==> config.mk <==
export PLATFORM = ihp-sg13g2
export DESIGN_NAME = fetch_stage
export DESIGN_NICKNAME = d
export VERILOG_FILES = /design/src/rtl/fetch_stage.sv
export SDC_FILE = /design/constraint.sdc
export NUM_CORES = 1
export LEC_CHECK = 0
export ABC_AREA = 1
export BUFFER_PORTS_ARGS = -buffer_cell sg13g2_buf_2
export CAP_MARGIN = 10
export CORE_MARGIN = 22
export CORE_UTILIZATION = 40
export DETAILED_ROUTE_END_ITERATION = 6
export GPL_TIMING_DRIVEN = 0
export MAX_ROUTING_LAYER = Metal4
export PLACE_DENSITY = 0.74
export SYNTH_ARGS = -nofsm -noshare
export SYNTH_HDL_FRONTEND = slang
export SYNTH_SLANG_ARGS = --single-unit
==> constraint.sdc <==
create_clock -name clk -period 3.7 [get_ports clk]
set_clock_uncertainty 0.2 [all_clocks]
set_input_delay 0.74 -clock clk [delete_from_list [all_inputs] [get_ports clk]]
set_output_delay 0.74 -clock clk [all_outputs]
set_load 0.02 [all_outputs]
==> src/rtl/fetch_stage.sv <==
// Instruction-fetch stage: owns the PC, drives the instruction address and
// assembles 1- or 2-byte instructions into the IF/ID register.
module fetch_stage #(
    parameter int unsigned ADDR_W         = 8,
    parameter int unsigned INSTR_W        = 8,
    parameter logic [3:0]  IMM_OPC        = 4'hC,
    parameter int unsigned RESET_VEC_ADDR = 0
) (
    input  logic               clk,
    input  logic               rst,
    input  logic               stall,
    input  logic               redirect,
    input  logic [ADDR_W-1:0]  redirect_pc,
    output logic [ADDR_W-1:0]  i_addr,
    input  logic [INSTR_W-1:0] i_data,
    output logic               ifid_valid,
    output logic [INSTR_W-1:0] ifid_instr,
    output logic [INSTR_W-1:0] ifid_imm,
    output logic               ifid_two_byte,
    output logic [ADDR_W-1:0]  ifid_pc_next,
    output logic [ADDR_W-1:0]  pc
);

    typedef enum logic [1:0] {
        BOOT = 2'd0,
        OP   = 2'd1,
        IMM  = 2'd2
    } state_e;

    state_e             state_q, state_d;
    logic [ADDR_W-1:0]  pc_q, pc_d;
    logic [INSTR_W-1:0] hold_q, hold_d;
    logic               valid_q, valid_d;
    logic [INSTR_W-1:0] instr_q, instr_d;
    logic [INSTR_W-1:0] imm_q, imm_d;
    logic               two_q, two_d;
    logic [ADDR_W-1:0]  pcn_q, pcn_d;

    logic [ADDR_W-1:0]  pc_inc;
    logic               is_imm_op;

    assign pc_inc    = pc_q + ADDR_W'(1);
    assign is_imm_op = (i_data[INSTR_W-1 -: 4] == IMM_OPC);

    // Reset vector is fetched from a fixed address during BOOT.
    assign i_addr = (state_q == BOOT) ? ADDR_W'(RESET_VEC_ADDR) : pc_q;

    always_ff @(posedge clk or negedge rst) begin
        if (!rst) begin
            state_q <= BOOT;
            pc_q    <= '0;
            hold_q  <= '0;
            valid_q <= 1'b0;
            instr_q <= '0;
            imm_q   <= '0;
            two_q   <= 1'b0;
            pcn_q   <= '0;
        end else begin
            state_q <= state_d;
            pc_q    <= pc_d;
            hold_q  <= hold_d;
            valid_q <= valid_d;
            instr_q <= instr_d;
            imm_q   <= imm_d;
            two_q   <= two_d;
            pcn_q   <= pcn_d;
        end
    end

    // Priority: redirect, then stall (ignored in BOOT), then normal advance.
    always_comb begin
        state_d = state_q;
        pc_d    = pc_q;
        hold_d  = hold_q;
        valid_d = valid_q;
        instr_d = instr_q;
        imm_d   = imm_q;
        two_d   = two_q;
        pcn_d   = pcn_q;

        if (redirect) begin
            pc_d    = redirect_pc;
            state_d = OP;
            valid_d = 1'b0;
        end else if (stall && (state_q != BOOT)) begin
            state_d = state_q;
        end else begin
            case (state_q)
                BOOT: begin
                    pc_d    = ADDR_W'(i_data);
                    state_d = OP;
                end
                OP: begin
                    pc_d = pc_inc;
                    if (is_imm_op) begin
                        hold_d  = i_data;
                        valid_d = 1'b0;
                        state_d = IMM;
                    end else begin
                        instr_d = i_data;
                        imm_d   = '0;
                        two_d   = 1'b0;
                        pcn_d   = pc_inc;
                        valid_d = 1'b1;
                    end
                end
                IMM: begin
                    instr_d = hold_q;
                    imm_d   = i_data;
                    two_d   = 1'b1;
                    pcn_d   = pc_inc;
                    valid_d = 1'b1;
                    pc_d    = pc_inc;
                    state_d = OP;
                end
                default: begin
                    state_d = BOOT;
                end
            endcase
        end
    end

    assign ifid_valid    = valid_q;
    assign ifid_instr    = instr_q;
    assign ifid_imm      = imm_q;
    assign ifid_two_byte = two_q;
    assign ifid_pc_next  = pcn_q;
    assign pc            = pc_q;

endmodule

==> results.toml <==
[status]
status = "complete, no violations"

[routing]
drt_iter0_markers = 79
drc = 0
drt-vias-per-instance = 5.71
dr.pass1.iters = 4
finalWirelength_um = 8820
vias = 1895
ant_nets = 0
avgRoutedWirePerCell_um = 26.6

[power]
power_mw = 1.89
combPwrFrac_pct = 37.1
p_leak_nw = 306
p_switching_mw = 0.614
powerDensity_nw_per_um2 = 399
pwr-share-seq_pct = 52.2
clkPwrFrac_pct = 10.7
intPower_mw = 1.27
p_sw_share_pct = 32.5
ir_drop_mv = 3.87

[timing]
worstMarginPinSlew_ns = 0.283
hold_viol_final = 0
period_minus_slack_ns = 2.27
drv_fanout = 0
relSlewSlack_pct = 88.7
setup_viol = 0
fmax_ghz = 0.440
fin_crit_sh_pct = 61.4
finalSetupTns_ns = 0
rsz0062_at_grt = "no"
final_max_slew_viol_count = 0

[yosys]
synth.mux.area_fraction_pct = 2.35
yosysSeqAreaShare_pct = 55.7
synth_warnings = 1
syn_area_per_cell_um2 = 16.3
yosysUniqueCellTypes = 26
synth_flop_cell = "dfrbpq_1"
netlist_area_um2 = 3870
synth_comb_area_leader = "compound AO/OA/AOI/OAI gates"
synth_seq_cells = 44
synth_cells = 237
synth-compound-area-share_pct = 16.1
synthXorXnorAreaFrac_pct = 1.88
synthSimpleGateAreaFrac_pct = 15.8
synthesis.nets = 257

[cts]
cts_hold_buf = 0
clock_sinks = 44
postCtsSetupBuffers = 0
post_cts_resized = 0
path_clk_slew_ns = 0.04
cts_tree = "done"
cts-buffers-inserted = 9
clk_latency_ns = 0.23
clk_path_buf_depth = 2
cts-root-buf = "buf_4"
htreeDepth = 3

[setup_path]
crit_chain = "nor2_1 -> buf_1 -> buf_1 -> buf_1 -> buf_1 -> nor2_1 -> buf_2"
cp_slowest_stage_delay_ns = 0.24
worstPathBufferInverterCount = 5
crit_cells = 7
rr_startpoint = "state_q[1]"
critPathLaunchType = "register"
ff2ff_path_depth = 12
cp.arrival_ns = 1.33
crit_path_frequent_cell = "buf_1"
path_delay_family = "buffers and inverters"
slowest_stage = "dfrbpq_1"
setup.worst_path.class = "register to output pin"
crit_path_end_kind = "output pin"
rr_endpoint = "ifid_imm[6]"
crit_end = "i_addr[4]"
cp-startpoint = "state_q[1]"
worstPathMaxFanout = 8
worstPathRequired_ns = 2.76
r2r_setup_slack_ns = 1.80

[floorplan]
nWellTaps = 0
io_pins = 62
die_h_um = 142
start_util_pct = 41.8
die_area_um2 = 20300
rows = 25
core_area_um2 = 9250
die_x_um = 142

[placed_design]
dp_hpwl_um = 7130
place.gp.congestion = 0.614
place_inst = 319
place_area_um2 = 4570
io_buffer_count = 61

[grt]
grt_pass1_vias = 1991
grt_usage_pct = 8.42
grt_start_max_net_pins = 9
grt_pass1_wl_um = 13200
antenna_found_initial = 0
gr-total-overflow = 0

[layout]
final_area_um2 = 4730
layout_common_cells = "buf_2, dfrbpq_1, nand2_1, o21ai_1, inv_1"
num-fill-cells = 545
nets = 350
n_antenna_cell = 0
syn2layout_area_growth_pct = 22.2
drive_above_1_share_pct = 25.3
stdcell_count = 332
final_util_pct = 51.1
final_common_cell = "buf_2"

[run]
cap_violations = 0

[hold_path]
holdCritPathClass = "register to register"
-- cell type report --
class,count,area (µm²),area share (%)
clock buffer,9,131,2.76
timing repair buffer,82,706,14.9
sequential,44,2160,45.6
clock inverter,4,21.8,0.461
multi-input combinational,151,1400,29.5
inverter,31,171,3.61
buffer,11,147,3.11
-- cells by family after synthesis --
family / after synthesis
compound gates: 66
xor+xnor: 5
buf+inv: 42
flops: 44
mux: 5
simple gates: 75
-- Yosys cell counts (2+ instances only) --
cell type | count | area, µm²
mux2_1 | 5 | 90.7
nor2_1 | 16 | 116
xnor2_1 | 4 | 58.1
a22oi_1 | 4 | 43.4
buf_4 | 2 | 29.0
buf_8 | 3 | 70.8
nor2b_1 | 3 | 27.2
nand2b_1 | 3 | 27.2
nor3_1 | 3 | 27.2
inv_1 | 30 | 163
buf_1 | 4 | 29.0
nand2_1 | 39 | 283
nand3_1 | 4 | 36.3
a21o_1 | 3 | 38.1
buf_2 | 2 | 18.1
a21oi_1 | 20 | 181
nand2_2 | 2 | 21.8
nor2_2 | 2 | 21.8
dfrbpq_1 | 44 | 2160
o21ai_1 | 38 | 345
-- worst min-delay path, cell delays in order, from the launching register on --
cell and delay [ns]:
dfrbpq_1 0.17, inv_1 0.04, nor2_1 0.04
-- how the worst min path moves through the flow --
stage                 to  slack [ns]  cells past startpoint       from
2_1_floorplan  hold_q[4]        0.05                      2  hold_q[4]
3_3_place_gp   hold_q[5]        0.07                      2  hold_q[5]
3_5_place_dp   hold_q[4]        0.07                      2  hold_q[4]
4_1_cts        hold_q[4]        0.08                      2  hold_q[4]
5_1_grt        hold_q[4]        0.08                      2  hold_q[4]
6_report       hold_q[4]        0.08                      2  hold_q[4]
-- through the flow --
| step | hold slack, ns | setup slack (ns) |
|---|---|---|
| after floorplan | 0.0545 | 2.01 |
| after CTS | 0.0791 | 1.43 |
| after detailed placement | 0.0664 | 1.39 |
| final | 0.0802 | 1.43 |
| after global placement | 0.0675 | 1.79 |
| after global routing | 0.0843 | 1.30 |
-- routing by layer --
layer | vias to the layer above | track usage, % | part of all wire (%) | routed length, µm
Metal1 | 998 | - | - | -
Metal2 | 873 | 16.2 | 56 | 4960
Metal3 | 24 | 8.93 | 42 | 3690
Metal4 | 0 | 0 | 1.9 | 171
Metal5 | - | - | 0 | 0
-- state kept, by name, indices dropped and copies added (netlist names) --
name and cells:
hold_q 8, ifid_imm 8, ifid_instr 8, ifid_pc_next 8
ifid_two_byte 1, ifid_valid 1, pc 8, state_q 2
-- power by group through the flow --
| stage | combinational (mW) | sequential [mW] | clock (mW) |
|---|---|---|---|
| floorplan | 0.334 | 1.07 | 0 |
| global placement | 0.674 | 0.985 | 0 |
| detailed placement | 0.706 | 0.993 | 0 |
| CTS | 0.709 | 0.985 | 0.206 |
| global route | 0.768 | 1.00 | 0.221 |
| finish | 0.700 | 0.984 | 0.202 |
No activity file was read; power rests on OpenSTA's default activity.
